<file path="src/rtl/alu_div.sv">
// RV32M divide unit: DIV/DIVU/REM/REMU as a radix-2 restoring divider that
// produces one quotient bit per clock, with single-edge handling of the divide-by-zero and overflow cases.
module alu_div #(
   parameter int WIDTH = 32
) (
   input  logic             clk,
   input  logic             rst,
   input  logic             start,
   input  logic             flush,
   input  logic [5:0]       alucode,
   input  logic [WIDTH-1:0] op1,
   input  logic [WIDTH-1:0] op2,
   output logic             busy,
   output logic             result_valid,
   output logic [WIDTH-1:0] alu_result
);

   localparam logic [5:0] ALU_DIV  = 6'd20;
   localparam logic [5:0] ALU_DIVU = 6'd21;
   localparam logic [5:0] ALU_REM  = 6'd22;
   localparam logic [5:0] ALU_REMU = 6'd23;

   localparam logic [1:0] IDLE = 2'd0;
   localparam logic [1:0] CALC = 2'd1;
   localparam logic [1:0] DONE = 2'd2;

   logic [1:0]       state_reg;
   logic [4:0]       cnt_reg;
   logic [WIDTH-1:0] dvd_reg;
   logic [WIDTH-1:0] dsr_reg;
   logic [WIDTH-1:0] rem_reg;
   logic [WIDTH-1:0] quo_reg;
   logic             q_neg_reg;
   logic             r_neg_reg;
   logic             want_rem_reg;
   logic             valid_reg;
   logic [WIDTH-1:0] result_reg;

   logic             is_div_op;
   logic             is_signed;
   logic             is_rem;
   logic             div_by_zero;
   logic             overflow;
   logic [WIDTH-1:0] op1_abs;
   logic [WIDTH-1:0] op2_abs;
   logic [WIDTH:0]   rem_shift;
   logic [WIDTH:0]   rem_diff;
   logic [WIDTH-1:0] quo_final;
   logic [WIDTH-1:0] rem_final;

   always_comb begin
      is_div_op   = (alucode == ALU_DIV) || (alucode == ALU_DIVU) ||
                    (alucode == ALU_REM) || (alucode == ALU_REMU);
      is_signed   = (alucode == ALU_DIV) || (alucode == ALU_REM);
      is_rem      = (alucode == ALU_REM) || (alucode == ALU_REMU);
      div_by_zero = (op2 == '0);
      overflow    = is_signed && (op1 == {1'b1, {(WIDTH-1){1'b0}}}) && (op2 == '1);
      // The most negative value negates to itself, which is its correct unsigned magnitude.
      op1_abs     = (is_signed && op1[WIDTH-1]) ? -op1 : op1;
      op2_abs     = (is_signed && op2[WIDTH-1]) ? -op2 : op2;
      // 33-bit step so that divisors >= 2^31 still compare correctly.
      rem_shift   = {rem_reg, dvd_reg[WIDTH-1]};
      rem_diff    = rem_shift - {1'b0, dsr_reg};
      quo_final   = q_neg_reg ? -quo_reg : quo_reg;
      rem_final   = r_neg_reg ? -rem_reg : rem_reg;
   end

   always_ff @(posedge clk) begin
      if (rst) begin
         state_reg    <= IDLE;
         cnt_reg      <= '0;
         dvd_reg      <= '0;
         dsr_reg      <= '0;
         rem_reg      <= '0;
         quo_reg      <= '0;
         q_neg_reg    <= 1'b0;
         r_neg_reg    <= 1'b0;
         want_rem_reg <= 1'b0;
         valid_reg    <= 1'b0;
         result_reg   <= '0;
      end else begin
         valid_reg <= 1'b0;
         case (state_reg)
            IDLE: begin
               if (start && !flush && is_div_op) begin
                  want_rem_reg <= is_rem;
                  cnt_reg      <= 5'd31;
                  if (div_by_zero) begin
                     quo_reg   <= '1;
                     rem_reg   <= op1;
                     q_neg_reg <= 1'b0;
                     r_neg_reg <= 1'b0;
                     state_reg <= DONE;
                  end else if (overflow) begin
                     quo_reg   <= {1'b1, {(WIDTH-1){1'b0}}};
                     rem_reg   <= '0;
                     q_neg_reg <= 1'b0;
                     r_neg_reg <= 1'b0;
                     state_reg <= DONE;
                  end else begin
                     dvd_reg   <= op1_abs;
                     dsr_reg   <= op2_abs;
                     rem_reg   <= '0;
                     quo_reg   <= '0;
                     q_neg_reg <= is_signed && (op1[WIDTH-1] ^ op2[WIDTH-1]);
                     r_neg_reg <= is_signed && op1[WIDTH-1];
                     state_reg <= CALC;
                  end
               end
            end
            CALC: begin
               if (flush) begin
                  state_reg <= IDLE;
               end else begin
                  // Negative difference means the divisor did not fit: keep the shifted value.
                  rem_reg <= rem_diff[WIDTH] ? rem_shift[WIDTH-1:0] : rem_diff[WIDTH-1:0];
                  quo_reg <= {quo_reg[WIDTH-2:0], ~rem_diff[WIDTH]};
                  dvd_reg <= {dvd_reg[WIDTH-2:0], 1'b0};
                  if (cnt_reg == 5'd0) state_reg <= DONE;
                  else                 cnt_reg   <= cnt_reg - 5'd1;
               end
            end
            DONE: begin
               if (flush) begin
                  state_reg <= IDLE;
               end else begin
                  result_reg <= want_rem_reg ? rem_final : quo_final;
                  valid_reg  <= 1'b1;
                  state_reg  <= IDLE;
               end
            end
            default: state_reg <= IDLE;
         endcase
      end
   end

   assign busy         = (state_reg != IDLE);
   assign result_valid = valid_reg;
   assign alu_result   = result_reg;

endmodule

</file>
<file path="config.mk">
export PLATFORM = asap7
export DESIGN_NAME = alu_div
export DESIGN_NICKNAME = d
export VERILOG_FILES = /design/src/rtl/alu_div.sv
export SDC_FILE = /design/constraint.sdc
export NUM_CORES = 1
export LEC_CHECK = 0
export BUFFER_PORTS_ARGS = -buffer_cell BUFx2_ASAP7_75t_R
export CORE_AREA = 1.5 1.5 24.5 24.7
export CORNER = WC
export CTS_CLUSTER_SIZE = 40
export DETAILED_ROUTE_END_ITERATION = 10
export DIE_AREA = 0 0 26 26.2
export HOLD_SLACK_MARGIN = 3.0
export PLACE_DENSITY = 0.67
export SLEW_MARGIN = 20
export SYNTH_ARGS = -nofsm -noshare
export SYNTH_HDL_FRONTEND = slang
export SYNTH_SLANG_ARGS = --single-unit
</file>
<file path="constraint.sdc">
# times in ps, capacitances in fF
create_clock -name clk -period 720 [get_ports clk]
set_input_delay 36 -clock clk [delete_from_list [all_inputs] [get_ports clk]]
set_output_delay 36 -clock clk [all_outputs]
set_load 3 [all_outputs]
</file>
After elaboration in Yosys (flattened, before gate mapping) --
Index checks and enable logic that the tools add are counted. W data, S select, Z words.
Cells by class: $add $sub $neg 6, eq/ne operators 14, muxes and demuxes 35, bitwise logic cells 6, reduce and logical (&&, ||, !) cells 26
Operators with widths (count):
- $mux W32 | 17
- $pmux W32 S2 | 3
- $neg A32 Y32 | 4
- $eq A32 B32 Y1 const B | 2
- $sub A33 B32 Y33 | 1
- $logic_not A32 Y1 | 1
- $eq A6 B5 Y1 const B | 4
- $mux W5 | 3
- $mux W2 | 5
- $ne A2 B2 Y1 const B | 5
- $pmux W5 S2 | 1
- $reduce_and A4 Y1 | 2
- $logic_and A1 B1 Y1 | 7
- $reduce_and A2 Y1 | 3
- $logic_not A5 Y1 | 1
- $logic_or A1 B1 Y1 | 5
- $mux W1 | 5
- $not A1 Y1 | 5
- $reduce_and A5 Y1 | 1
- $sub A5 B1 Y5 const B | 1
- $pmux W2 S2 | 1
- $reduce_bool A2 Y1 | 2
- $ne A3 B3 Y1 const B | 1
- $reduce_and A3 Y1 | 1
- 6 further kinds | 6
Storage, ports and cells: register bits after elaboration 171, input bits 74, logic and storage cells 98

Depth between registers and ports, before layout --
Gate-level depths: netlist of the first run.
depth in word-level cells 8, mapped depth 14

Worst setup path before layout of the first run --
Ideal clock, no wire load.
kind in2reg, start input op1[4], end register dsr_reg[24], library setup time 27.6 ps, data arrival time 743.5 ps, data required time 692.4 ps, slack -51.0 ps, stages on the path 12, path buffers 3, cell sequence OR5x1 -> OR5x1 -> OR4x1 -> OR4x1 -> OR3x1 -> OR5x1 -> AND2x2 -> NAND2x1 -> BUFx3 -> BUFx3 -> OA211x2 -> BUFx2
Between the ends: cells in the longest elaborated chain, start to end 5
Ends and longest elaborated chain:
- start: declaration | line 11 | input logic [WIDTH-1:0] op1,
- $eq A32 B32 Y1 | line 57 | overflow = is_signed && (op1 == {1'b1, {(WIDTH-1){1'b0}}}) && (op2 == '1);
- $logic_and A1 B1 Y1 (2 in series) | line 57
- $not A1 Y1 (no source line)
- $reduce_and A4 Y1 (no source line)
- end signal: assignment | line 102 | dsr_reg <= op2_abs;
- end: declaration | line 30 | logic [WIDTH-1:0] dsr_reg;
No other way between the ends. A chain may end at the register's enable or synchronous reset.

Worst setup path after layout of the first run --
start register dsr_reg[0], end register rem_reg[10]
Between the ends: cells in the longest elaborated chain, start to end 4
Ends and longest elaborated chain:
- $sub A33 B32 Y33 | line 63 | rem_diff = rem_shift - {1'b0, dsr_reg};
- $mux W32 | line 116 | rem_reg <= rem_diff[WIDTH] ? rem_shift[WIDTH-1:0] : rem_diff[WIDTH-1:0];
- $mux W32 | line 112 | if (flush) begin
- $pmux W32 S2 | line 83 | case (state_reg)
- end signal: assignment | line 90 | rem_reg <= op1;
- end signal: assignment | line 116
- end: declaration | line 31 | logic [WIDTH-1:0] rem_reg;
No other way between the ends. The select of a mux whose other input is x is not followed.

==> metrics.md, run 1 <==
| Metric | Value |
|---|---|
| Register area share after synthesis | 23.8% |
| CP Capture Type | register |
| WL M3 | 2470 um |
| Die area | 681 um^2 |
| Post-Route WL | approximately 5200 um |
| Post-DR vias/cell | between 8 and 9 |
| Hold/Removal Path Class | input port to register |
| DR WL M4 | 527 um |
| First-pass GRT wire length | between 7000 and 8000 um |
| Type of origin of the critical path | register |
| Worst-path clk slew | 22 ps |
| Worst Path Arrival | 811 ps |
| Cell Count, Final, Fillers Out | ~1,900 |
| Peak VDD IR | ~2.1 mV |
| TritonCTS clock tree | built |
| CTS Buf Count | 17 |
| Layout area overhead | 6.68% |
| CTS root buf | BUFx8 |
| Max cap viols | 0 |
| Die height | around 26 um |
| Antenna viol nets, final | 0 |
| Lkg Pwr | around 3200 nW |
| Top area cells in the synthesized netlist | DFFHQNx1, XNOR2x2, OA211x2, BUFx2, AO21x1 |
| N_diodes | 0 |
| Unrepaired setup endpoints after global routing | false |
| Starting density of the core | roughly 40% |
| Post-Syn Instances | approximately 1,700 |
| Synth top area share | between 20% and 30% |
| H-tree levels | 4 |
| Final Max Slew Viols | 0 |
| GRT Util Overall | under 10% |
| Slew Limit Headroom | about a quarter |
| Measured slew at the worst slew-check pin | around 230 ps |
| DP Area | roughly 210 um^2 |
| Part of the cycle the worst path needs | ~98% |
| Worst-path maximum fanout | 29 |
| Ys Warns | 1 |
| Width of the die | 26 um |
| Filler cell count | between 2,000 and 3,000 |
| Post-synthesis cell type count | 39 |
| DR pass1 iterations | 4 |
| Clock sink total | around 170 |
| Final net count | approximately 1,800 |
| PD cells | ~3000 nW/um^2 |
| Row Count | 85 |
| DR iter-0 viols | between 300 and 400 |
| Fin crit period | between 700 and 800 ps |
| DP Wirelength | around 4000 um |
| WL/cell | between 2 and 3 um |
| M2 wire length | about 2100 um |
| Via count | about 16,000 |
| # setup viols final | 0 |
| Fraction of layout cells with a size suffix above 1 | about 45% |
| DR DRC count | 0 |
| Design area | 224 um^2 |
| CP Class | register to register |
| Synth area leader | DFFHQNx1 |
| Post-Syn Nets | around 1,800 |
| Placed Cells incl. Taps | 1,866 |
| Max clock buf depth | 2 |
| Final Hold Viols | 0 |
| Hold WS | ~1.7 ps |
| Vias in the first global route | around 14,000 |
| Setup TNS Final | 0 ps |
| IO Count | between 100 and 150 |
| Worst skew pair latency | between 100 and 150 ps |
| GPL Wtd Cong | 0.607 |
| Port bufs | around 110 |
| Mapped Avg Cell Area | approximately 0.12 um^2 |
| Grt ovf | 0 |
| Core Area | 527 um^2 |
| FMAX | ~1400 MHz |
| Run status | finished, final reports clean |
| Synth Cell Area | between 200 and 250 um^2 |
| Req. time, crit path | 825 ps |
| Largest net degree at the start of global routing | 100 |
| Final Skew | 18.1 ps |
| Yosys reg bits | 171 |
==> layout make-up <==
type                            instances  area [um^2]  share of cell area (%)
Inverter                              116         5.10                    2.28
Tap cell                              170         4.96                    2.22
Timing Repair Buffer                  210         16.4                    7.31
Multi-Input combinational cell       1215          138                    61.8
Clock inverter                          5        0.510                   0.228
Clock buffer                           27         8.53                    3.81
Sequential cell                       171         49.9                    22.3
==> cell families after synthesis <==
logic type                 share of synthesized area (%)
AOI/OAI and AO/OA                                   31.1
adders and majority gates                          0.911
and+or+nand+nor                                     20.6
buffers and inverters                               10.3
xor gates and xnor gates                            13.3
DFF                                                 23.8
==> cells in the final DEF (no fill, tap or decap), types with 63 or more instances in the layout <==
| master | n |
|---|---|
| OR3x1 | 66 |
| OA211x2 | 158 |
| XNOR2x2 | 118 |
| AND2x2 | 81 |
| DFFHQNx1 | 169 |
| AO21x1 | 163 |
| BUFx2 | 192 |
| AOI211x1 | 67 |
| OA21x2 | 63 |
| INVx1 | 115 |
| NAND2x1 | 96 |
==> where the power goes <==
part	switching [W]	total, W	internal (W)
Clock	0.000100	0.000306	0.000206
Sequential	0.00000366	0.000231	0.000227
Combinational	0.0000707	0.000145	0.0000720
Total	0.000175	0.000683	0.000505
==> critical path, cell delays in order (launching register included) <==
cell	delay (ps)
DFFHQNx1	82
INVx1	24
AND2x2	35
FAx1	36
MAJx2	55
OA211x2	57
OAI21x1	37
AOI21x1	33
OA21x2	46
OR5x1	87
BUFx10	55
AO21x1	39
OA211x2	52
OA211x2	49
==> final timing paths <==
check / slack [ps] / end / start / cells past startpoint
worst max register to register: 14 / rem_reg[10] / dsr_reg[0] / 13
worst max-delay path: 14 / rem_reg[10] / dsr_reg[0] / 13
worst min-delay path: 2 / state_reg[0] / rst / 2
worst min register to register: 86 / alu_result[4] / alu_result[4] / 1
==> synth_stat cells <==
cell type,instances
BUFx2,218
DFFHQNx1,171
AO21x1,163
OA211x2,158
XNOR2x2,118
INVx1,116
NAND2x1,96
AND2x2,81
AOI211x1,67
OR3x1,66
OA21x2,63
AND3x1,58
XOR2x2,56
NOR2x1,53
AND4x1,37
OR2x2,30
AOI21x1,25
AO221x1,20
OR4x1,20
AO32x1,19
AND5x1,14
MAJx2,13
OAI21x1,13
OR5x1,9
AO22x1,8
BUFx3,6
OA31x2,6
NAND3x1,4
AOI22x1,3
NOR3x1,3
AO222x2,2
AOI221x1,2
OA22x2,2
AO211x2,1
AO31x2,1
FAx1,1
OA221x2,1
OA222x2,1
OAI22x1,1
==> routing by layer <==
layer | GRT usage, % | vias up | share of wire, %
M6 | 0 | 0 | 0
M5 | 1.81 | 0 | 1.9
M2 | 22.1 | 8898 | 40
M1 | - | 6080 | -
M3 | 17.8 | 995 | 48
M7 | 0 | - | 0
M4 | 2.26 | 81 | 10
==> repair_timing <==
item | 4_1_cts | 5_1_grt
hold buffers | 9 | 3
endpoints found under the setup margin | 0 | 7
setup buffers | 0 | 2
endpoints found under the hold margin | 9 | 3
resized for setup | 0 | 4
==> metrics by stage <==
stage	util [%]	power, W	worst slack (ps)
final	42.5	0.000683	13.7
after detailed placement	40.5	0.000379	10.8
after global placement	40.5	0.000378	12.5
after CTS	42.3	0.000680	7.39
after global routing	42.5	0.000697	2.36
after floorplan	-	0.000355	-3.93
Note: power is estimated with default switching activity, not from simulation.
==> run 2: changes to the inputs <==
HOLD_SLACK_MARGIN = 8.0   (was 3.0)
==> run 2 against run 1 <==
Against the previous run:
- routed wire length about the same
- first-iteration DRC count increased by 9.6%
- non-clock buffer count increased by 8
- sequential share of layout area decreased by 0.058 points
- clock skew decreased by 0.092 ps
- die area unchanged
- clock-buffer cell count unchanged
- clock power about the same
- via count increased by 0.64%
- maximum frequency decreased by 0.10%
- sequential cell count unchanged
- global-route usage about the same
==> metrics.md, run 2 (synthesis gave the netlist of run 1 again) <==
| Metric | Value |
|---|---|
| Final Max Slew Viols | 0 |
| DP Wirelength | between 3000 and 4000 um |
| Width of the die | between 20 and 30 um |
| Design Power | between 0.0006 and 0.0007 W |
| CTS root buf | BUFx8 |
| GRT Util Overall | 9.06% |
| DR iter-0 viols | 401 |
| Worst-path clk slew | approximately 21 ps |
| Slew Limit Headroom | around 28% |
| Clock sink total | 171 |
| Place WS | between 10 and 15 ps |
| IO Count | around 110 |
| Measured slew at the worst slew-check pin | about 230 ps |
| Commonest non-fill, non-tap cell in the layout | BUFx2 |
| Worst Path Arrival | roughly 810 ps |
| Final Hold Viols | 0 |
| DR pass1 iterations | 4 |
| Final net count | between 1,500 and 2,000 |
| H-tree levels | 4 |
| CP Class | register to register |
| Grt ovf | 0 |
| DP Area | 213 um^2 |
| Row Count | 85 |
| Layout area overhead | 6.95% |
| Fin crit period | between 700 and 800 ps |
| Starting density of the core | 39.8% |
| Via count | 16,200 |
| TritonCTS clock tree | built |
| Setup TNS Final | 0 ps |
| Part of the cycle the worst path needs | a little over nine tenths |
| Min setup slack post-route | between 10 and 15 ps |
| CTS Buf Count | 17 |
| Worst-path maximum fanout | 29 |
| DR DRC count | 0 |
| Req. time, crit path | around 820 ps |
| Port bufs | between 100 and 150 |
| CP Capture Type | register |
| Core Area | 527 um^2 |
| Commonest cells after routing, fill and taps aside | BUFx2, DFFHQNx1, AO21x1, OA211x2, XNOR2x2 |
| Fraction of layout cells with a size suffix above 1 | 44.9% |
| Hold/Removal Path Class | input port to register |
| Post-DR vias/cell | 8.41 |
| PD cells | approximately 3000 nW/um^2 |
| Type of origin of the critical path | register |
| Final Skew | 18.0 ps |
| First-pass GRT wire length | a little under 8000 um |
| N_diodes | 0 |
| Peak VDD IR | approximately 2.1 mV |
| Die area | slightly below 700 um^2 |
| Worst skew pair latency | between 100 and 150 ps |
| Post-Route WL | 5200 um |
| WL/cell | around 2.7 um |
| Max clock buf depth | 2 |
| Design area | 224 um^2 |
| Run status | finished, final reports clean |
| Filler cell count | around 2,500 |
| Antenna viol nets, final | 0 |
| Max cap viols | 0 |
| Largest net degree at the start of global routing | 100 |
| Vias in the first global route | between 10,000 and 15,000 |
| Hold WS | 8.36 ps |
| GPL Wtd Cong | 0.607 |
| Unrepaired setup endpoints after global routing | false |
| FMAX | roughly 1400 MHz |
| # setup viols final | 0 |
| Lkg Pwr | between 3000 and 4000 nW |
| Die height | 26.2 um |
run 2: cell types whose count changed in the layout (fill, tap and decap cells not counted), sizes merged:
cell	previous run	this run
BUF	237	245
run 2: report_power, final:
group	total, W	switching (W)	internal [W]
Clock	0.000307	0.000101	0.000206
Sequential	0.000231	0.00000366	0.000227
Combinational	0.000146	0.0000709	0.0000725
run 2: layout make-up:
type / instances / area (um^2) / area share (%)
inverters: 116 / 5.10 / 2.28
well taps: 170 / 4.96 / 2.21
clock inverters: 5 / 0.510 / 0.228
multi-input cells: 1215 / 138 / 61.7
repair buffers: 218 / 16.9 / 7.56
flip-flops and latches: 171 / 49.9 / 22.2
clock buffers: 27 / 8.53 / 3.80
run 2: routing by layer:
metal  up-vias  global-route usage, %  routed length (um)
M1        6096                      -                   -
M2        8934                   22.0                2070
M3        1050                   17.8                2480
M4          76                   2.28                 548
M5           0                   1.84                  99
M6           0                      0                   0
M7           -                      0                   0
run 2: worst paths after layout:
| path | start | endpoint | slack [ps] | cells after the start |
|---|---|---|---|---|
| min | flush | state_reg[1] | 8 | 4 |
| min reg2reg | alu_result[12] | alu_result[12] | 86 | 1 |
| max reg2reg | dsr_reg[0] | rem_reg[10] | 13 | 13 |
| max | dsr_reg[0] | rem_reg[10] | 13 | 13 |
run 2: stage by stage:
step / instances / utilization, %
floorplan: 1726 / -
finish: 1922 / 42.6
global route: 1922 / 42.6
global placement: 1866 / 40.5
detailed placement: 1866 / 40.5
CTS: 1916 / 42.4
run 2: what timing repair did:
item | CTS | global route
resized for setup | 0 | 4
setup endpoints to repair | 0 | 7
hold buffers | 18 | 2
hold endpoints to repair | 18 | 2
setup buffers | 0 | 2
run 2: critical path: stages, from the launching register on:
cell and delay (ps):
DFFHQNx1 82, INVx1 24, AND2x2 35, FAx1 36, MAJx2 55, OA211x2 56
OAI21x1 36, AOI21x1 33, OA21x2 46, OR5x1 87, BUFx10 55, AO21x1 39
OA211x2 52, OA211x2 49
==> run 3: changes to the inputs <==
CORE_AREA = 1.5 1.5 27.2 22.3   (was 1.5 1.5 24.5 24.7)
DIE_AREA = 0 0 28.7 23.8   (was 0 0 26 26.2)
SETUP_SLACK_MARGIN = 5.0   (was default)
==> run 3 against run 2 <==
Against the previous run:
- core utilization grew 0.17 points
- first-iteration DRC count grew 15%
- critical path type unchanged
- sequential share of layout area shrank 0.074 points
- non-clock buffer count grew 9
- total power shrank 7.0%
- largest cell class unchanged
==> metrics.md, run 3 (synthesis gave the netlist of run 1 again) <==
| Metric | Value |
|---|---|
| IO Count | approximately 110 |
| Design area | between 200 and 250 um^2 |
| H-tree levels | 4 |
| Layout area overhead | 7.31% |
| First-pass GRT wire length | approximately 7900 um |
| Worst Path Arrival | 805 ps |
| R2R Path Start | dsr_reg[0] |
| Final Hold Viols | 0 |
| TritonCTS clock tree | built |
| Filler cell count | around 2,600 |
| WP buf/inv | 2 |
| Part of the cycle the worst path needs | between 90% and 100% |
| CTS Buf Count | 17 |
| Run status | finished, final reports clean |
| CP Capture Type | register |
| DR pass1 iterations | 5 |
| CP startpoint | dsr_reg[0] |
| Final net count | 1,823 |
| Die area | 683 um^2 |
| PD cells | 2830 nW/um^2 |
| CP Class | register to register |
| Width of the die | around 29 um |
| Hold WS | between 10 and 15 ps |
| Post-DR vias/cell | 8.38 |
| Largest net degree at the start of global routing | between 100 and 150 |
| Peak VDD IR | around 1.8 mV |
| Hold/Removal Path Class | input port to register |
| Fin crit period | around 700 ps |
| Post-Route WL | ~5400 um |
| Net switching power | 0.000173 W |
| DP Area | 216 um^2 |
| Clock power frac | between 40% and 50% |
| Row Count | 76 |
| # setup viols final | 0 |
| Cell family with most CP delay | compound AO/OA/AOI/OAI gates |
| Max stage delay cell, worst path | DFFHQNx1 |
| Register area | between 40 and 50 um^2 |
| Req. time, crit path | between 800 and 900 ps |
| DP Wirelength | 4090 um |
| Crit path cell chain | INVx2, AND2x2, FAx1, MAJx2, OA211x2, OAI21x1, AOI21x1, OA21x2, OR5x1, BUFx6f, AO21x1, OA211x2, OA211x2 |
| CP max stage delay | between 80 and 90 ps |
| Worst skew pair latency | roughly 120 ps |
| Antenna viol nets, final | 0 |
| Worst-path maximum fanout | 27 |
| Multi-input combinational cell area | 138 um^2 |
| Hold_sp | op2[22] |
| Final Skew | roughly 9.5 ps |
| Power share of the sequential group | between 30% and 40% |
| Core Area | roughly 530 um^2 |
| N_diodes | 0 |
| Placed Cells incl. Taps | around 1,900 |
| Port bufs | between 100 and 150 |
| Starting density of the core | roughly 40% |
| Crit path top cell by count | OA211x2 |
| Clock sink total | 171 |
| Unrepaired setup endpoints after global routing | false |
| Vias in the first global route | 14,300 |
| Max cap viols | 0 |
| Cell Count, Final, Fillers Out | just under 2,000 |
| Slew Limit Headroom | ~26% |
| WL/cell | around 2.7 um |
| Die height | 23.8 um |
| DR iter-0 viols | roughly 460 |
| CTS root buf | BUFx8 |
| Internal power | around 0.00046 W |
| Comb power frac | a little under a quarter |
| Lkg Pwr | about 3300 nW |
| Net Sw Frac | between 20 and 30% |
| Via count | around 16,000 |
| GRT Util Overall | a little under a tenth |
| GPL Wtd Cong | between 0.5 and 0.6 |
| Fraction of layout cells with a size suffix above 1 | a little under half |
| Commonest cells after routing, fill and taps aside | BUFx2, DFFHQNx1, AO21x1, OA211x2, XNOR2x2 |
| Worst-path clk slew | approximately 20 ps |
| Type of origin of the critical path | register |
| FMAX | ~1400 MHz |
| Commonest non-fill, non-tap cell in the layout | BUFx2 |
| Measured slew at the worst slew-check pin | roughly 240 ps |
| DR DRC count | 0 |
| Final Max Slew Viols | 0 |
| Grt ovf | 0 |
| Max clock buf depth | 2 |
-- run 3: final timing paths --
| check | end | slack [ps] | cells after the start |
|---|---|---|---|
| max | rem_reg[10] | 20 | 13 |
| min | dsr_reg[22] | 12 | 3 |
| max reg2reg | rem_reg[10] | 20 | 13 |
| min reg2reg | alu_result[2] | 85 | 1 |
-- run 3: power groups by stage --
stage	Combinational (W)	Sequential, W	Clock [W]
6_report	0.000146	0.000231	0.000259
5_1_grt	0.000151	0.000231	0.000267
4_1_cts	0.000144	0.000231	0.000259
3_5_place_dp	0.000143	0.000238	0
3_3_place_gp	0.000142	0.000238	0
2_1_floorplan	0.000118	0.000237	0
-- run 3: tightest hold or removal path: stages --
cell     delay, ps
BUFx2           23
XOR2x2          41
OA211x2         46
-- run 3: what timing repair did --
item | CTS | global route
endpoints found under the hold margin | 13 | 2
gates resized for setup | 0 | 0
hold buffers | 13 | 2
endpoints found under the setup margin | 0 | 3
setup buffers | 0 | 0
-- run 3: per-stage QoR --
step                power, W  util (%)  setup slack (ps)  TNS, ps
floorplan           0.000355         -             -3.93    -45.1
global placement    0.000380      40.9              27.5        0
detailed placement  0.000380      41.0              24.5        0
global route        0.000649      42.7              5.67        0
CTS                 0.000635      42.6              22.6        0
finish              0.000636      42.7              20.3        0
-- run 3: final cells by class --
cell class,instances,area share (%)
timing repair buffer,227,8.30
inverter,116,2.27
clock buffer,25,3.04
multi-input combinational,1215,61.5
clock inverter,7,0.259
sequential,171,22.2
tap,191,2.48
-- run 3: layer usage --
| metal | GRT usage [%] | share of wire [%] | routed length, um |
|---|---|---|---|
| M7 | 0 | 0 | 0 |
| M6 | 0 | 0 | 0 |
| M5 | 1.72 | 2.4 | 128 |
| M4 | 2.81 | 11 | 578 |
| M3 | 18.4 | 48 | 2590 |
| M2 | 21.4 | 38 | 2060 |
